===== config.mk =====
export PLATFORM = ihp-sg13g2
export DESIGN_NAME = sram_arb_ctrl
export DESIGN_NICKNAME = d
export VERILOG_FILES = /design/src/rtl/sram_arb_ctrl.sv
export SDC_FILE = /design/constraint.sdc
export NUM_CORES = 1
export LEC_CHECK = 0
export ABC_CLOCK_PERIOD_IN_PS = 1000
export BUFFER_PORTS_ARGS = -buffer_cell sg13g2_buf_2
export CORE_MARGIN = 18
export CORE_UTILIZATION = 35
export DETAILED_ROUTE_END_ITERATION = 10
export PLACE_DENSITY = 0.69
export SLEW_MARGIN = 20
export SYNTH_ARGS = -nofsm -noshare
export SYNTH_HDL_FRONTEND = slang
export SYNTH_SLANG_ARGS = --single-unit
export TNS_END_PERCENT = 50

===== constraint.sdc =====
create_clock -name clk -period 1 [get_ports clk]
set_input_delay 0.05 -clock clk [delete_from_list [all_inputs] [get_ports clk]]
set_output_delay 0.05 -clock clk [all_outputs]
set_load 0.03 [all_outputs]

===== src/rtl/sram_arb_ctrl.sv =====
// ---------------------------------------------------------------------------
// sram_arb_ctrl
//
// Two-port round-robin arbiter and timing controller for an asynchronous SRAM.
// Each access runs IDLE -> SETUP (1) -> ACCESS (ACCESS_CYC) -> HOLD (1) -> IDLE.
// Every SRAM-side output comes straight from a flop, so the pins never glitch.
//
// Ports
//   clk, reset                  clock, synchronous active-high reset
//   req_x, we_x, addr_x, wdata_x  requester A/B access request and attributes
//   done_x                      one-cycle completion pulse (HOLD cycle)
//   rdata                       shared read data, valid while done_x is high
//   sram_address                SRAM address
//   sram_dout, sram_dout_oe     write data and its tristate enable
//   sram_din                    data returned from the SRAM pin
//   sram_ce_n/we_n/oe_n         active-low chip, write and output enables
// ---------------------------------------------------------------------------
module sram_arb_ctrl #(
    parameter int DATA_WIDTH = 16,
    parameter int ADDR_WIDTH = 8,
    parameter int ACCESS_CYC = 2
) (
    input  logic                  clk,
    input  logic                  reset,
    input  logic                  req_a,
    input  logic                  we_a,
    input  logic [ADDR_WIDTH-1:0] addr_a,
    input  logic [DATA_WIDTH-1:0] wdata_a,
    input  logic                  req_b,
    input  logic                  we_b,
    input  logic [ADDR_WIDTH-1:0] addr_b,
    input  logic [DATA_WIDTH-1:0] wdata_b,
    output logic                  done_a,
    output logic                  done_b,
    output logic [DATA_WIDTH-1:0] rdata,
    output logic [ADDR_WIDTH-1:0] sram_address,
    output logic [DATA_WIDTH-1:0] sram_dout,
    output logic                  sram_dout_oe,
    input  logic [DATA_WIDTH-1:0] sram_din,
    output logic                  sram_ce_n,
    output logic                  sram_we_n,
    output logic                  sram_oe_n
);

    typedef enum logic [1:0] {IDLE, SETUP, ACCESS, HOLD} state_t;

    localparam logic [3:0] LAST_CNT = 4'(ACCESS_CYC - 1);

    state_t                  state_reg, state_next;
    logic [3:0]              cnt_reg, cnt_next;
    logic                    last_b_reg, last_b_next;   // 1: B was granted last
    logic                    owner_b_reg, owner_b_next; // owner of current access
    logic                    we_reg, we_next;           // latched direction
    logic [ADDR_WIDTH-1:0]   addr_next;
    logic [DATA_WIDTH-1:0]   dout_next;
    logic                    ce_n_next, we_n_next, oe_n_next, dout_oe_next;
    logic                    done_a_next, done_b_next;
    logic                    grant_a, grant_b;
    logic                    capture;

    // Next-state, grant and latch logic. The address and write data are held
    // directly in the output registers, loaded only on a grant, which keeps
    // them stable from SETUP through HOLD.
    always_comb begin
        state_next   = state_reg;
        cnt_next     = cnt_reg;
        last_b_next  = last_b_reg;
        owner_b_next = owner_b_reg;
        we_next      = we_reg;
        addr_next    = sram_address;
        dout_next    = sram_dout;
        grant_a      = 1'b0;
        grant_b      = 1'b0;
        case (state_reg)
            IDLE: begin
                grant_a = req_a && (!req_b || last_b_reg);
                grant_b = req_b && !grant_a;
                if (grant_a) begin
                    state_next   = SETUP;
                    owner_b_next = 1'b0;
                    last_b_next  = 1'b0;
                    we_next      = we_a;
                    addr_next    = addr_a;
                    dout_next    = wdata_a;
                end else if (grant_b) begin
                    state_next   = SETUP;
                    owner_b_next = 1'b1;
                    last_b_next  = 1'b1;
                    we_next      = we_b;
                    addr_next    = addr_b;
                    dout_next    = wdata_b;
                end
            end
            SETUP: begin
                state_next = ACCESS;
                cnt_next   = 4'd0;
            end
            ACCESS: begin
                if (cnt_reg == LAST_CNT) begin
                    state_next = HOLD;
                end else begin
                    cnt_next = cnt_reg + 4'd1;
                end
            end
            default: state_next = IDLE;  // HOLD
        endcase
    end

    // Strobes are decoded from the state being entered and registered, so the
    // pins reflect the current state without any combinational path.
    always_comb begin
        ce_n_next    = 1'b1;
        we_n_next    = 1'b1;
        oe_n_next    = 1'b1;
        dout_oe_next = 1'b0;
        done_a_next  = 1'b0;
        done_b_next  = 1'b0;
        case (state_next)
            SETUP: begin
                ce_n_next    = 1'b0;
                oe_n_next    = we_next;
                dout_oe_next = we_next;
            end
            ACCESS: begin
                ce_n_next    = 1'b0;
                we_n_next    = !we_next;
                oe_n_next    = we_next;
                dout_oe_next = we_next;
            end
            HOLD: begin
                ce_n_next    = 1'b0;
                dout_oe_next = we_next;
                done_a_next  = !owner_b_next;
                done_b_next  = owner_b_next;
            end
            default: ;
        endcase
    end

    // Read data is sampled at the edge that ends the last ACCESS cycle.
    assign capture = (state_reg == ACCESS) && (cnt_reg == LAST_CNT) && !we_reg;

    always_ff @(posedge clk) begin
        if (reset) begin
            state_reg    <= IDLE;
            cnt_reg      <= 4'd0;
            last_b_reg   <= 1'b1;
            owner_b_reg  <= 1'b0;
            we_reg       <= 1'b0;
            sram_address <= '0;
            sram_dout    <= '0;
            sram_ce_n    <= 1'b1;
            sram_we_n    <= 1'b1;
            sram_oe_n    <= 1'b1;
            sram_dout_oe <= 1'b0;
            done_a       <= 1'b0;
            done_b       <= 1'b0;
            rdata        <= '0;
        end else begin
            state_reg    <= state_next;
            cnt_reg      <= cnt_next;
            last_b_reg   <= last_b_next;
            owner_b_reg  <= owner_b_next;
            we_reg       <= we_next;
            sram_address <= addr_next;
            sram_dout    <= dout_next;
            sram_ce_n    <= ce_n_next;
            sram_we_n    <= we_n_next;
            sram_oe_n    <= oe_n_next;
            sram_dout_oe <= dout_oe_next;
            done_a       <= done_a_next;
            done_b       <= done_b_next;
            if (capture) begin
                rdata <= sram_din;
            end
        end
    end

endmodule


Word-level counts from Yosys, hierarchy flattened
Cells that the tools add are included.

storage, ports and cells
  register bits after elaboration = 55
  latch bits = 0
  bits in writable memories = 0
  memory bits (read-only) = 0
  output and inout bits = 46
  memories = 0

operators by class
  $add $sub $neg = 1
  multipliers = 0
  div/mod/pow operators = 0
  order comparisons = 0
  equality and inequality tests = 7
  shift operators = 0
  muxes and demuxes = 19
  bitwise gates (word level) = 4
  reductions and logical operators = 21

operators with widths
  cell                                                             count
  16-bit two-way mux                                               2
  8-bit two-way mux                                                2
  2-bit OR reduction                                               5
  1-bit two-way mux                                                9
  4-bit one-hot mux with 2 select lines                            1
  2-bit == test, second input constant                             3
  2-bit two-way mux                                                3
  2-bit one-hot mux with 3 select lines                            1
  1-bit zero test                                                  5
  4-bit by 1-bit adder with 4-bit output, second input constant    1
  2-bit by 1-bit == test with 1-bit output, second input constant  2
  4-bit by 1-bit == test with 1-bit output, second input constant  1
  1-bit logical AND                                                4
  4-bit two-way mux                                                1
  1-bit inverter                                                   4
  2-bit AND reduction                                              2
  2-bit nonzero test                                               2
  3-bit OR reduction                                               1
  2-bit zero test                                                  1
  2-bit != test, second input constant                             1
  1-bit logical OR                                                 1

Logic depth before layout (Yosys ltp)
Gate-level depths: netlist of run 1.

  word-level depth = 12
  depth in mapped cells = 7
  depth with buffers taken out = 4

Least setup slack after synthesis of run 1
No wires, ideal clock.

  kind = flip-flop to flip-flop
  start point = register state_reg[0]
  end point = register rdata[0]
  library setup time = 0.126 ns
  arrival time = 0.810 ns
  slack = 0.064 ns
  stages on the path, launching flop included = 6
  path buffers = 1
  cells stage by stage = dfrbpq_1 -> nor4_2 -> nor2b_2 -> buf_8 -> nand2_2 -> a21oi_2

between the ends
  longest elaborated chain between the ends = 3

RTL lines
  element                         line  text
  from (decl)                     49    state_t state_reg, state_next;
  from (signal assigned)          160   state_reg <= state_next;
  2-bit == test                   141   assign capture = (state_reg == ACCESS) && (cnt_reg == LAST_CNT) && !we_reg;
  1-bit logical AND (2 in a row)  141
  to (signal assigned)            174   rdata <= sram_din;
  to (decl)                       35    output logic [DATA_WIDTH-1:0] rdata,

Every way passes these cells.
A chain may end at the register's enable or synchronous reset.

Worst setup path in the final report of run 1
  start point = register state_reg[1]
  end point = register sram_dout[12]

between the ends
  longest elaborated chain between the ends = 2

RTL lines
  element                        line  text
  2-bit zero test                74    case (state_reg)
  2-bit AND reduction (no line)  n/a
  to (signal assigned)           166   sram_dout <= dout_next;
  to (decl)                      37    output logic [DATA_WIDTH-1:0] sram_dout,

Every way passes these cells.

==> results.md, run 1 <==
* Post-Synthesis Mean Instance Area at 17.5 um^2
* Die extent in y at 156 um
* Pins over their fanout limit at 0
* Total length of routed wires at 12.1 mm
* Yosys synthesis warning count at 1
* Overall overflow remaining after global route at 0
* Post-route core utilization at 51.7%
* Clock buffers created by TritonCTS at 9
* Number of buffers inserted by port buffering at 115
* Source of the worst hold timing path: addr_b[7]
* Register area share after synthesis at 53.9%
* Slew HR at 90.2%
* Number of nets in the layout at 590
* Detailed Place HPWL at 9.74 mm
* Number of distinct standard cells referenced by the synthesized netlist at 31
* Startpoint of the worst register-to-register path: state_reg[1]
* Number of levels in the clock H-tree at 3
* Global placer's final weighted congestion at 0.595
* Post-Place Cell Area at 0.00663 mm^2
* Drt initial violations at 89
* Crit path arrival time at 1.07 ns
* Maximum achievable frequency at 1060 MHz
* Layout overhead on the synthesized area at 44.2%
* Number of antenna cells inserted at 0
* Number of hold-slack violations in the final timing report at 0
* Unrepaired setup endpoints after global routing: yes
* Smallest hold slack at 0.0465 ns
* # DRC at 0
* Final setup fails at 0
* Horizontal die dimension at 156 um
* Actual slew at the worst max-slew pin at 0.245 ns
* Fraction of layout cells with a size suffix above 1 at 35.1%
* Path type of the worst min-delay path: in2reg
* Register bit count reported by yosys at 55
* Floorplan die area at 0.0242 mm^2
* CP Data Required Time at 1.12 ns
* Number of cells produced by synthesis at 286
* Post-layout instance area at 0.00721 mm^2
* Total number of tap cells at 0
* Detailed-route vias per instance at 5.09
* Crit path capture type: register
* Post-route worst setup slack at 0.0556 ns
* Startpoint types: register
* Detailed-router iteration count before antenna repair at 4
* Maximum clock skew at final layout at 0.00753 ns
* Maximum ir drop on the vdd rail at 10100 uV
* Avg WL per Cell at 23.3 um
* Detailed-route via count at 2642
* Worst setup timing slack at the placement stage at -0.0414 ns
* Post-route fraction of the period consumed by the critical path at 94.4%
* Global-route total usage across every layer at 6.87%
* Startpoint-to-endpoint class of the critical path: reg2reg
* Clk Tree Root Cell: sg13g2_buf_4
* Top-level port count at 116
* Worst-case clock buffer depth at 2
* Max-slew violations at 0
* Pwr per Cell Area at 729 mW/mm^2
* Clock Sinks at 55
* Pin count of the biggest net entering global routing at 9
* Register-to-Register Setup Slack at 0.06 ns
* Highest net fanout along the worst path at 8
* CTS tree: built
* Site Rows at 31
* Initial antenna violation count at 0
* Shortest clock period the worst path allows after layout at 0.944 ns
* Clock-pin slew on the worst setup and hold paths at 0.06 ns
* Starting Density at 35.8%
* Wire length of the first global-routing pass at 18.7 mm
* Post-Route Setup TNS at 0 ns
* Launching instance or port of the critical path: state_reg[1]
* Clock insertion delay at the later pin of the skew report at 0.24 ns
* Summed instance area of the synthesized netlist at 0.00500 mm^2
* Max-cap violation count at 0
* Number of global-route vias before repair at 2839
* Run status: finished, final reports clean
* Leakage power summed over all cells at 461 nW
* Post-DRT Antenna Nets at 0
* Placeable core region at 0.0139 mm^2
* Largest registers: rdata (16), sram_dout (16), sram_address (8)
report_power, final:
part / internal, W / switching [W]
Combinational: 0.000502 / 0.000618
Clock: 0.000336 / 0.000472
Sequential: 0.00325 / 0.0000813
Total: 0.00408 / 0.00117
synthesized netlist by cell type (all sizes together):
library cell | instances | area (um^2)
nor2b | 4 | 43.5
nand4 | 1 | 10.9
a21oi | 49 | 499
nand3 | 4 | 36.3
xnor2 | 1 | 14.5
o21ai | 51 | 463
nand3b | 26 | 330
nand2 | 36 | 298
and3 | 1 | 12.7
dfrbpq | 55 | 2690
nor2 | 6 | 50.8
inv | 7 | 38.1
nor3 | 2 | 18.1
buf | 22 | 261
tiehi | 1 | 7.26
or2 | 1 | 9.07
and2 | 6 | 54.4
a22oi | 3 | 32.5
nor4 | 2 | 32.7
nand2b | 6 | 65.3
a221oi | 1 | 14.5
and4 | 1 | 14.5
what timing repair did:
action,CTS,global route
setup buffers,2,7
cloned,0,0
hold buffers,17,0
pin swaps,1,4
hold endpoints to repair,16,0
gates resized for setup,3,15
endpoints found under the setup margin,28,38
metal layers:
metal   wire (um)  part of all wire, %  global-route usage [%]
Metal5          0                    0                       0
Metal4        189                  1.6                       0
Metal3       5180                   43                    10.7
Metal2       6740                   56                    17.6
worst max-delay path, stage by stage (launching register included):
cell	delay (ns)
sg13g2_dfrbpq_2	0.21
sg13g2_nor2_2	0.09
sg13g2_nor2b_2	0.18
sg13g2_buf_8	0.12
sg13g2_buf_8	0.08
sg13g2_buf_1	0.09
sg13g2_a21oi_1	0.07
final cells by class:
type,count,area [um^2]
fillers,819,6740
multi-input cells,201,2000
tie cells,55,399
inverters,7,39.9
repair buffers,191,1940
flip-flops and latches,55,2700
clock buffers,9,131
clock inverters,1,5.44
kinds of logic (layout without fill, tap and decap cells):
family / after synthesis / after routing / synth area share, %
AO/OA/AOI/OAI: 104 / 104 / 20.2
XOR/XNOR: 1 / 1 / 0.290
buffers and inverters: 29 / 208 / 5.99
flip-flops: 55 / 55 / 53.9
other: 1 / 55 / 0.145
AND/OR/NAND/NOR: 96 / 96 / 19.5
cells in the final DEF (no fill, tap or decap), types with 4 or more instances in the layout:
cell	count
sg13g2_nand3b_1	26
sg13g2_nand2b_1	4
sg13g2_a21oi_1	39
sg13g2_nand2_1	26
sg13g2_dlygate4sd3_1	17
sg13g2_nor2_1	4
sg13g2_inv_1	7
sg13g2_o21ai_1	51
sg13g2_a21oi_2	10
sg13g2_nand3_1	4
sg13g2_dfrbpq_1	53
sg13g2_buf_4	16
sg13g2_buf_2	128
sg13g2_tiehi	55
sg13g2_nand2_2	10
sg13g2_buf_8	7
sg13g2_and2_1	5
sg13g2_buf_1	32
per-stage QoR:
| stage | cells | power [W] |
|---|---|---|
| after floorplan | 340 | 0.00397 |
| after global placement | 483 | 0.00437 |
| after detailed placement | 483 | 0.00439 |
| after CTS | 512 | 0.00525 |
| after global routing | 519 | 0.00549 |
| final | 519 | 0.00526 |
final timing paths:
| path | endpoint | cells past startpoint |
|---|---|---|
| worst max-delay path | sram_dout[12] | 6 |
| worst min-delay path | sram_address[7] | 3 |
| worst max register to register | sram_dout[12] | 6 |
| worst min register to register | rdata[1] | 2 |
Note: power is estimated with default switching activity, not from simulation.
==> run 2: changes to the inputs <==
--- a/config.mk
+++ b/config.mk
@@ -7,10 +7,12 @@
 export LEC_CHECK = 0
 export ABC_CLOCK_PERIOD_IN_PS = 1000
 export BUFFER_PORTS_ARGS = -buffer_cell sg13g2_buf_2
+export CORE_ASPECT_RATIO = 1.25
 export CORE_MARGIN = 18
 export CORE_UTILIZATION = 35
 export DETAILED_ROUTE_END_ITERATION = 10
 export PLACE_DENSITY = 0.69
+export REMOVE_ABC_BUFFERS = 1
 export SLEW_MARGIN = 20
 export SYNTH_ARGS = -nofsm -noshare
 export SYNTH_HDL_FRONTEND = slang
==> run 2 against run 1 <==
  * Final area fell by 0.18%
  * Clock-buffer cell count did not move
  * Cell count fell by 0.58%
  * Flip-flop and latch count did not move
  * Clock power fell by 3.2%
  * Hold slack got worse by 0.0048 ns
  * Global-route usage fell by 0.36 points
  * Sequential share of layout area rose by 0.066 points
  * First-iteration DRC count rose by 83%
  * Largest cell class unchanged
  * Core utilization fell by 0.64 points
==> results.md, run 2 (synthesis gave the netlist of run 1 again) <==
* Run status: finished, final reports clean
* Pin count of the biggest net entering global routing at 9
* Startpoint types: register
* Layout overhead on the synthesized area at 44.0%
* Maximum clock skew at final layout at 0.00374 ns
* Global placer's final weighted congestion at 0.570
* Avg WL per Cell at 22.1 um
* Fraction of layout cells with a size suffix above 1 at 34.7%
* Source of the worst hold timing path: addr_b[3]
* Total length of routed wires at 11.4 mm
* Smallest hold slack at 0.0417 ns
* Clock insertion delay at the later pin of the skew report at 0.24 ns
* Number of nets in the layout at 587
* Unrepaired setup endpoints after global routing: yes
* Maximum achievable frequency at 1070 MHz
* Maximum ir drop on the vdd rail at 6040 uV
* Total number of tap cells at 0
* Leading cell type in the layout, fill and taps excluded: sg13g2_buf_2
* Number of global-route vias before repair at 2715
* Number of buffers inserted by port buffering at 115
* Clock buffers created by TritonCTS at 9
* Shortest clock period the worst path allows after layout at 0.938 ns
* Max-cap violation count at 0
* Worst-case clock buffer depth at 2
* # DRC at 0
* Drt initial violations at 163
* Post-Route Setup TNS at 0 ns
* Clk Tree Root Cell: sg13g2_buf_4
* Path type of the worst min-delay path: in2reg
* Wire length of the first global-routing pass at 17.6 mm
* Clock Sinks at 55
* Detailed-route vias per instance at 5.01
* Final setup fails at 0
* Crit Reg-Reg Endpoint: rdata[2]
* Hold path cells at 3
* Number of hold-slack violations in the final timing report at 0
* Overall overflow remaining after global route at 0
* Post-route worst setup slack at 0.0624 ns
* Detailed Place HPWL at 9.19 mm
* Horizontal die dimension at 143 um
* CTS tree: built
* CP Data Required Time at 1.11 ns
* Detailed-route via count at 2586
* Actual slew at the worst max-slew pin at 0.260 ns
* Number of levels in the clock H-tree at 3
* Worst hold path endpoint: sram_address[3]
* Top delay family on crit path: simple AND/OR/NAND/NOR gates
* Number of antenna cells inserted at 0
* Max stage delay on crit path at 0.21 ns
* Max-slew violations at 0
* Initial antenna violation count at 0
* Startpoint of the worst register-to-register path: state_reg[0]
* Floorplan die area at 0.0242 mm^2
* Seq pwr share at 63.4%
* Combinational power share at 21.7%
* Critical-path cell list: nor4_2 > nor2b_2 > buf_8 > nand2_1 > a21oi_2
* Worst setup timing slack at the placement stage at -0.0258 ns
* Worst r2r path cells at 5
* Global-route total usage across every layer at 6.51%
* Crit path arrival time at 1.05 ns
* Post-DRT Antenna Nets at 0
* Pwr per Cell Area at 728 mW/mm^2
* Critical path buffer and inverter count at 1
* Startpoint-to-endpoint class of the critical path: reg2reg
* Site Rows at 35
* Largest registers: rdata (16), sram_dout (16), sram_address (8)
* Most frequent cells in the layout: sg13g2_buf_2, sg13g2_tiehi, sg13g2_dfrbpq_1
* Top-level port count at 116
* Die extent in y at 170 um
* Switching share of total power at 21.6%
* Crit path capture type: register
* Slew HR at 89.6%
* Share of total power in the clock network at 14.9%
* Leakage power summed over all cells at 473 nW
* Starting Density at 35.5%
* Post-route fraction of the period consumed by the critical path at 93.8%
* Switch Pwr at 0.00114 W
* Highest net fanout along the worst path at 8
* Int Pwr at 0.00411 W
* Placeable core region at 0.0141 mm^2
* Register-to-Register Setup Slack at 0.06 ns
* Power Total at 0.00524 W
* Detailed-router iteration count before antenna repair at 4
* Clock-pin slew on the worst setup and hold paths at 0.05 ns
* Pins over their fanout limit at 0
* Slowest cell on the critical path: sg13g2_dfrbpq_2
==> run 2: cell type report <==
| type | count | area (um^2) |
|---|---|---|
| clock buffers | 9 | 131 |
| clock inverters | 1 | 5.44 |
| fillers | 832 | 6900 |
| inverters | 7 | 38.1 |
| multi-input cells | 201 | 2010 |
| flip-flops and latches | 55 | 2700 |
| tie cells | 55 | 399 |
| repair buffers | 188 | 1920 |
==> run 2: worst max path at each step <==
| stage | from | to | slack (ns) | cells past startpoint |
|---|---|---|---|---|
| after floorplan | state_reg[1] | sram_oe_n | -0.39 | 4 |
| after global placement | last_b_reg | sram_dout[3] | -0.009 | 5 |
| after detailed placement | last_b_reg | sram_dout[0] | -0.03 | 5 |
| after CTS | state_reg[1] | rdata[10] | 0.004 | 6 |
| after global routing | state_reg[0] | sram_we_n | -0.03 | 6 |
| final | state_reg[0] | rdata[2] | 0.06 | 5 |
==> run 2: power by group through the flow <==
stage	Combinational, W	Clock, W	Sequential (W)
after detailed placement	0.00105	0	0.00337
after CTS	0.00110	0.000824	0.00333
final	0.00114	0.000782	0.00333
after floorplan	0.000340	0	0.00354
after global placement	0.00104	0	0.00336
after global routing	0.00124	0.000912	0.00334
==> run 2: metrics by stage <==
stage | std cells | area (um^2) | util (%)
final | 516 | 7200 | 51.1
after global routing | 516 | 7200 | 51.1
after CTS | 510 | 7090 | 50.3
after detailed placement | 483 | 6680 | 47.4
after global placement | 483 | 6680 | 47.4
after floorplan | 318 | 5130 | -
==> run 2: tightest hold or removal path, delay by kind of cell <==
family / cells / cell delay [ns]
buf+inv: 1 / 0.06
compound gates: 2 / 0.15
==> run 2: repair_timing <==
item / CTS / global route
setup endpoints to repair: 12 / 44
gates resized for setup: 2 / 13
setup buffers: 1 / 5
endpoints found under the hold margin: 16 / 1
pin swaps: 1 / 4
hold buffers: 16 / 1
==> run 2: per-layer routing <==
| metal | GRT usage (%) | up-vias | wire (um) |
|---|---|---|---|
| Metal5 | 0 | - | 0 |
| Metal4 | 0 | 0 | 197 |
| Metal2 | 16.1 | 1104 | 6000 |
| Metal1 | - | 1447 | - |
| Metal3 | 10.5 | 35 | 5190 |
==> run 3: changes to the inputs <==
--- a/config.mk
+++ b/config.mk
@@ -5,13 +5,13 @@
 export SDC_FILE = /design/constraint.sdc
 export NUM_CORES = 1
 export LEC_CHECK = 0
-export ABC_CLOCK_PERIOD_IN_PS = 1000
+export ABC_CLOCK_PERIOD_IN_PS = 900
 export BUFFER_PORTS_ARGS = -buffer_cell sg13g2_buf_2
 export CORE_ASPECT_RATIO = 1.25
 export CORE_MARGIN = 18
 export CORE_UTILIZATION = 35
 export DETAILED_ROUTE_END_ITERATION = 10
-export PLACE_DENSITY = 0.69
+export PLACE_DENSITY = 0.67
 export REMOVE_ABC_BUFFERS = 1
 export SLEW_MARGIN = 20
 export SYNTH_ARGS = -nofsm -noshare
==> constraint.sdc (replaced) <==
create_clock -name clk -period 0.9 [get_ports clk]
set_input_delay 0.045 -clock clk [delete_from_list [all_inputs] [get_ports clk]]
set_output_delay 0.045 -clock clk [all_outputs]
set_load 0.03 [all_outputs]
==> run 3 against run 2 <==
  * Sequential power rose by 11%
  * Non-clock buffer count rose by 13
  * First-iteration DRC count fell by 46%
  * Largest cell class unchanged
  * Die area did not move
  * Clock-buffer cell count did not move
  * Clock power rose by 13%
  * Final area rose by 4.8%
  * Largest power group unchanged
  * Critical path depth did not move
  * The run now ends with setup timing unresolved
  * Sequential share of layout area fell by 1.7 points
  * Core utilization rose by 2.5 points
==> results.md, run 3 (synthesis gave the netlist of run 1 again) <==
* Clock insertion delay at the later pin of the skew report at 0.23 ns
* CP Data Required Time at 1.00 ns
* Shortest clock period the worst path allows after layout at 0.923 ns
* Post-route worst setup slack at -0.0230 ns
* Worst r2r path cells at 5
* Seq pwr share at 61.7%
* Global placer's final weighted congestion at 0.572
* Die extent in y at 170 um
* Number of hold-slack violations in the final timing report at 0
* Pwr per Cell Area at 794 mW/mm^2
* Unrepaired setup endpoints after global routing: yes
* Number of nets in the layout at 600
* Detailed Place HPWL at 9.24 mm
* Smallest hold slack at 0.0390 ns
* Most frequent cells in the layout: sg13g2_buf_2, sg13g2_tiehi, sg13g2_o21ai_1, sg13g2_dfrbpq_1, sg13g2_buf_1
* Global-route total usage across every layer at 6.71%
* Detailed-route vias per instance at 4.95
* Run status: finished with violations
* Number of buffers inserted by port buffering at 115
* Violated checks: setup timing
* Actual slew at the worst max-slew pin at 0.270 ns
* Max stage delay on crit path at 0.20 ns
* Post-route fraction of the period consumed by the critical path at 103%
* Top-level port count at 116
* Detailed-route via count at 2620
* Maximum clock skew at final layout at 0.00497 ns
* Site Rows at 35
* Leakage power summed over all cells at 460 nW
* Starting Density at 35.5%
* CTS tree: built
* Post-Place Cell Area at 0.00673 mm^2
* Share of total power in the clock network at 14.7%
* # DRC at 0
* Clock-pin slew on the worst setup and hold paths at 0.05 ns
* Hold path cells at 3
* Slowest cell on the critical path: sg13g2_dfrbpq_2
* Clock buffers created by TritonCTS at 9
* Max-slew violations at 0
* Max-cap violation count at 0
* Avg WL per Cell at 22.1 um
* Int Pwr at 0.00467 W
* Pin count of the biggest net entering global routing at 9
* Number of antenna cells inserted at 0
* Wire length of the first global-routing pass at 18.2 mm
* Pins over their fanout limit at 0
* Critical-path cell list: nor4_2 > nor2b_2 > buf_8 > nand2_2 > a21oi_2
* Startpoint-to-endpoint class of the critical path: reg2reg
* Fraction of layout cells with a size suffix above 1 at 37.1%
* Post-layout instance area at 0.00755 mm^2
* Number of global-route vias before repair at 2823
* Overall overflow remaining after global route at 0
* Clock Sinks at 55
* Detailed-router iteration count before antenna repair at 4
* Horizontal die dimension at 143 um
* Placeable core region at 0.0141 mm^2
* Switching share of total power at 22.0%
* Largest registers: rdata (16), sram_dout (16), sram_address (8)
* Maximum achievable frequency at 1080 MHz
* Highest net fanout along the worst path at 8
* Post-DRT Antenna Nets at 0
* Startpoint types: register
* Floorplan die area at 0.0242 mm^2
* Number of levels in the clock H-tree at 3
* Slew HR at 89.2%
* Worst-case clock buffer depth at 2
* Switch Pwr at 0.00132 W
* Final setup fails at 23
* Total number of tap cells at 0
* Layout overhead on the synthesized area at 50.9%
* Crit path capture type: register
* Clk Tree Root Cell: sg13g2_buf_4
* Initial antenna violation count at 0
* Total length of routed wires at 11.7 mm
* Drt initial violations at 88
* Combinational power share at 23.5%
* Post-route core utilization at 53.5%
* Path type of the worst min-delay path: in2reg
* Maximum ir drop on the vdd rail at 7200 uV
* Leading cell type in the layout, fill and taps excluded: sg13g2_buf_2
* Crit path arrival time at 1.03 ns
[run 3: final timing paths]
path	from	end	slack, ns
max	cnt_reg[3]	rdata[5]	-0.02
min	addr_b[7]	sram_address[7]	0.04
min reg2reg	rdata[13]	rdata[13]	0.30
max reg2reg	cnt_reg[3]	rdata[5]	-0.02
[run 3: through the flow]
stage | setup TNS (ns) | power, W | instances | worst slack, ns
6_report | -0.273 | 0.00599 | 529 | -0.0230
5_1_grt | -3.97 | 0.00627 | 529 | -0.109
4_1_cts | -0.472 | 0.00599 | 523 | -0.0473
3_5_place_dp | -1.85 | 0.00494 | 483 | -0.0970
3_3_place_gp | -1.90 | 0.00492 | 483 | -0.106
2_1_floorplan | -13.94 | 0.00431 | 318 | -0.487
[run 3: worst max-delay path, delay by kind of cell, from the launching register on]
kind / cells / cell delay, ns
DFF: 1 / 0.20
buffers and inverters: 1 / 0.13
and+or+nand+nor: 3 / 0.41
AOI/OAI and AO/OA: 1 / 0.06
[run 3: timing repair]
item,4_1_cts,5_1_grt
endpoints found under the setup margin,49,52
hold endpoints to repair,16,0
pin swaps,18,7
setup buffers,14,7
hold buffers,17,0
gates resized for setup,25,10
[run 3: cell type report]
| type | count | area (um^2) |
|---|---|---|
| Multi-Input combinational cell | 201 | 2070 |
| Tie cell | 55 | 399 |
| Timing Repair Buffer | 201 | 2200 |
| Sequential cell | 55 | 2700 |
| Fill cell | 800 | 6550 |
| Clock inverter | 1 | 5.44 |
| Clock buffer | 9 | 131 |
| Inverter | 7 | 38.1 |
[run 3: layer usage]
layer	share of wire, %	track usage [%]	wire length [um]	up-vias
Metal2	53	16.1	6240	1118
Metal1	-	-	-	1474
Metal5	0	0	0	-
Metal3	46	11.2	5340	28
Metal4	1.1	0.0377	124	0
[run 3: power groups by stage]
stage	sequential, W	combinational, W	clock (W)
finish	0.00370	0.00141	0.000883
floorplan	0.00393	0.000378	0
CTS	0.00370	0.00136	0.000932
detailed placement	0.00374	0.00119	0
global placement	0.00374	0.00118	0
global route	0.00371	0.00153	0.00103
